==> config.mk <==
export PLATFORM = ihp-sg13g2
export DESIGN_NAME = seg7_display_scheduler
export DESIGN_NICKNAME = d
export VERILOG_FILES = /design/src/rtl/seg7_display_scheduler.sv
export SDC_FILE = /design/constraint.sdc
export NUM_CORES = 1
export LEC_CHECK = 0
export BUFFER_PORTS_ARGS = -buffer_cell sg13g2_buf_2
export CORE_UTILIZATION = 50
export CTS_CLUSTER_SIZE = 8
export DETAILED_ROUTE_END_ITERATION = 10
export MAX_ROUTING_LAYER = Metal4
export PLACE_DENSITY = 0.88
export RECOVER_POWER = 50
export REMOVE_ABC_BUFFERS = 1
export SLEW_MARGIN = 5
export SYNTH_ARGS = -nofsm -noshare
export SYNTH_HDL_FRONTEND = slang
export SYNTH_SLANG_ARGS = --single-unit
==> constraint.sdc <==
create_clock -name clk -period 3.1 [get_ports clk]
set_input_delay 0.155 -clock clk [delete_from_list [all_inputs] [get_ports clk]]
set_output_delay 0.155 -clock clk [all_outputs]
set_load 0.05 [all_outputs]
==> src/rtl/seg7_display_scheduler.sv <==
// seg7_display_scheduler: shares a 4-digit 7-segment display between two pattern sources
// Ports:
//   clk, rst_n     clock, asynchronous active-low reset
//   en             display enable; low blanks the display and releases any grant
//   req[1:0]       per-source display request
//   pat0, pat1     per-source cathode patterns, [31:24]=digit0 .. [7:0]=digit3
//   gnt[1:0]       one-hot grant, 00 when idle
//   anodes         active-low digit select
//   cathodes       active-low segments {dp,g..a}
//   always_off_an  constant 1111 for the unused upper digits
//   frame_done     1-cycle pulse after the digit-3 slot ends
module seg7_display_scheduler #(
    parameter int SCAN_DIV    = 100000,
    parameter int HOLD_FRAMES = 4
) (
    input  logic        clk,
    input  logic        rst_n,
    input  logic        en,
    input  logic [1:0]  req,
    input  logic [31:0] pat0,
    input  logic [31:0] pat1,
    output logic [1:0]  gnt,
    output logic [3:0]  anodes,
    output logic [7:0]  cathodes,
    output logic [3:0]  always_off_an,
    output logic        frame_done
);
    localparam int PW = $clog2(SCAN_DIV);
    localparam int HW = $clog2(HOLD_FRAMES + 1);

    typedef enum logic [1:0] {IDLE, OWN0, OWN1} state_t;

    state_t        state, state_nx;
    logic [PW-1:0] presc;
    logic [1:0]    digit;
    logic [HW-1:0] hold_cnt;
    logic          rr_last;
    logic          live;
    logic          tick, boundary, owner, mine, other, show;
    logic [31:0]   cur;
    logic [7:0]    seg;

    assign tick          = presc == PW'(SCAN_DIV - 1);
    assign boundary      = tick && digit == 2'd3;
    assign owner         = state == OWN1;
    assign mine          = req[owner];
    assign other         = req[~owner];
    // live marks that the owner has been shown from digit 0 of the current frame;
    // a grant taken mid-frame or a dropped request keeps the cathodes dark until the next frame
    assign show          = state != IDLE && live && mine;
    assign cur           = owner ? pat1 : pat0;
    assign seg           = digit == 2'd0 ? cur[31:24] : digit == 2'd1 ? cur[23:16] :
                           digit == 2'd2 ? cur[15:8] : cur[7:0];
    assign gnt           = {state == OWN1, state == OWN0};
    assign always_off_an = 4'hF;

    always_comb begin
        state_nx = state;
        if (state == IDLE) begin
            if (req[0] && (!req[1] || rr_last))
                state_nx = OWN0;
            else if (req[1])
                state_nx = OWN1;
        end else if (boundary) begin
            if (!mine)
                state_nx = other ? (owner ? OWN0 : OWN1) : IDLE;
            else if (other && 32'(hold_cnt) + 1 >= HOLD_FRAMES)
                state_nx = owner ? OWN0 : OWN1;
        end
    end

    always_ff @(posedge clk or negedge rst_n) begin
        if (!rst_n) begin
            state      <= IDLE;
            presc      <= '0;
            digit      <= '0;
            hold_cnt   <= '0;
            rr_last    <= 1'b1;
            live       <= 1'b0;
            anodes     <= 4'hF;
            cathodes   <= 8'hFF;
            frame_done <= 1'b0;
        end else if (!en) begin
            state      <= IDLE;
            presc      <= '0;
            digit      <= '0;
            hold_cnt   <= '0;
            live       <= 1'b0;
            anodes     <= 4'hF;
            cathodes   <= 8'hFF;
            frame_done <= 1'b0;
        end else begin
            presc      <= tick ? '0 : presc + 1'b1;
            digit      <= tick ? digit + 2'd1 : digit;
            frame_done <= boundary;
            state      <= state_nx;
            if (state_nx != state) begin
                hold_cnt <= '0;
                if (state != IDLE)
                    rr_last <= owner;
            end else if (boundary && state != IDLE && hold_cnt < HW'(HOLD_FRAMES))
                hold_cnt <= hold_cnt + 1'b1;
            live       <= boundary ? state_nx != IDLE : show;
            anodes     <= state == IDLE ? 4'hF : ~(4'b1000 >> digit);
            cathodes   <= show ? seg : 8'hFF;
        end
    end
endmodule

==> run summary <==
Unrepaired setup endpoints after global routing = false
Hold Path Stages = 3
Slowest-stage cell, CP = buf_1
Skew-Pair Late Insertion Delay = 0.23 ns
Resized Gates After CTS = 0
Avg Inst Size Synth = 18.1 sq um
Reg2reg start = state[0]
YS warnings = 1
Final HPWL DP = 8130 microns
Leakage power = 231 nW
All-Layer GR Usage = 0.117
Worst Min Path Start = en
VDD IR max = 1.24 mV
Clock transition at the registers of the reported paths = 0.04 ns
Via count of the routed design = 2092
Clock Skew = 0.00756 ns
CP Launch Type = register
Syn Std Cell Area = 0.00434 sq mm
Hold Fails Final Rpt = 0
Crit path DAT = 1.52 ns
Period utilization = 0.458
Slew HR = 0.838
Setup repair bufs after CTS = 0
Cell count after synthesis = 240
Register area share after synthesis = 0.440
Hold path endpoint = state[0]
CTS H-Tree Depth = 3
Slowest cell delay on critical path = 0.37 ns
Synthesis-stage register bit count = 39
Initial core utilization = 0.517
Capture point of the worst reg-to-reg path = cathodes[2]
WL Metal3 = 3510 microns
Remaining Overflow, GRT = 0
Commonest cells in the netlist = dfrbpq_1 (39), nor2_1 (32), nand2_1 (18)
GPL Wtd Cong = 0.551
Die area = 0.0164 sq mm
TritonCTS clock tree = built
Drt initial violations = 140
Drt pass-1 iters = 4
Chip width = 128 microns
WL/cell = 29.0 microns
IO Pins = 88
Outcome = finished clean
Slew Limit Fails = 0
Net count, final = 405
Final setup violation count = 0
Fin cells = 335
Row count = 24
Slew @ Worst Pin = 0.406 ns
Crit path time final = 1.42 ns
Antenna-violating nets left = 0
Yosys top cell area share = 0.440
# Taps = 0
Cell taking the most area after synthesis = dfrbpq_1
Hold/Removal Path Class = primary input to register
Final core utilization = 0.621
Maximum root-to-sink buffer count = 2
Die Span Y = 128 microns
Crit Path Category = register to register
Fmax = 0.704 GHz
Number of distinct library cells after synthesis = 34
Reg2Reg Depth = 5
Setup TNS = 0 ns
First-pass GRT wire length = 14800 microns
Top Layer Used = Metal4
Synth-to-layout area growth = 20.2%
Core area = 0.00840 sq mm
Final WL = 9700 microns
Largest net degree at the start of global routing = 9
DP Cell Count = 325
Post-CTS Hold Buffers = 0
Max cap viols = 0
Vias per cell = 6.24
Metal2 Wirelength = 5800 microns
Vias in the first global route = 2135
Reg2reg setup slack = 1.68 ns
Metal4 WL = 385 microns
CP required = 3.20 ns
Worst Path Max Fanout = 8
Share of cells above drive strength 1 = 0.272
Pins over their fanout limit = 0
DR DRC count = 0
Worst path cell trace = nand2b_1 > buf_1 > mux4_1 > mux2_1 > nor2_1
Largest cells by area after synthesis = dfrbpq_1 (44%), mux4_1 (14%), nor2_1 (5.3%)
PD cells = 201 mW/mm^2
Initial antenna violation count = 0
CP endpoint kind = register
Cts bufs inserted = 9
Top FF cell, synth = dfrbpq_1
Clk sink count = 39
# diodes = 0
# port buffers = 83
Clk root buf = buf_4
Most frequent cell after synthesis = dfrbpq_1
Hold WS = 0.146 ns
-- registers in the layout, summed over array words and instances, names as in the netlist --
| signal | cells |
|---|---|
| digit | 2 |
| state | 2 |
| anodes | 4 |
| rr_last | 1 |
| cathodes | 8 |
| frame_done | 1 |
| live | 1 |
| hold_cnt | 3 |
| presc | 17 |
-- layout make-up --
type / instances / area (sq um)
fillers: 416 / 3180
multi-input cells: 165 / 2190
flip-flops and latches: 39 / 1910
repair buffers: 99 / 856
clock buffers: 9 / 131
inverters: 18 / 102
tie cells: 4 / 29.0
clock inverters: 1 / 5.44
-- how the worst max path moves through the flow --
stage	slack [ns]	start	to
finish	1.68	state[0]	cathodes[2]
CTS	1.69	state[0]	cathodes[3]
detailed placement	1.71	state[0]	cathodes[3]
global route	1.62	state[0]	hold_cnt[1]
floorplan	1.54	state[0]	live
global placement	1.79	state[0]	cathodes[4]
-- critical path, delay by kind of cell (launching register included) --
| family | cells | cell delay, ns |
|---|---|---|
| DFF | 1 | 0.23 |
| muxes | 2 | 0.45 |
| and+or+nand+nor | 2 | 0.24 |
| buffers and inverters | 1 | 0.37 |
-- cell families (layout without fill, tap and decap cells) --
group,after synthesis,count (layout),share of synthesized area
AOI/OAI and AO/OA,22,22,0.0539
DFF,39,39,0.440
muxes,25,25,0.178
xor gates and xnor gates,19,19,0.0635
other,1,4,0.00167
and+or+nand+nor,99,99,0.208
buffers and inverters,35,127,0.0551
-- metrics by stage --
step	cell area, sq um	setup WS, ns	power, W
floorplan	4230	1.54	0.000783
global placement	5100	1.79	0.000834
detailed placement	5100	1.71	0.000841
CTS	5230	1.69	0.00105
global route	5220	1.62	0.00108
finish	5220	1.68	0.00105
-- layout by cell type (no fill, tap or decap), types with 3 or more instances in the layout --
cell type,count
nor2b_1,4
dfrbpq_1,39
mux2_1,9
xnor2_1,7
and2_1,7
a21o_1,4
a21oi_1,11
buf_1,23
a221oi_1,3
xor2_1,12
tiehi,4
nand2_1,18
and3_1,4
inv_1,17
nand4_1,5
nor2_1,32
mux4_1,16
nor3_1,3
nand2b_1,3
buf_4,9
buf_2,76
nor4_1,4
nand3_1,5
and4_1,6
-- per-layer routing --
metal | global-route usage | up-vias
Metal1 | - | 1068
Metal2 | 0.249 | 970
Metal3 | 0.105 | 54
Metal4 | 0 | 0
Metal5 | - | -
-- power breakdown --
part	total (W)	switching [W]	internal, W
clock	0.000217	0.000109	0.000107
sequential	0.000692	0.00000388	0.000688
combinational	0.000142	0.0000677	0.0000745
total	0.00105	0.000181	0.000869
(Power assumes the default switching activity.)
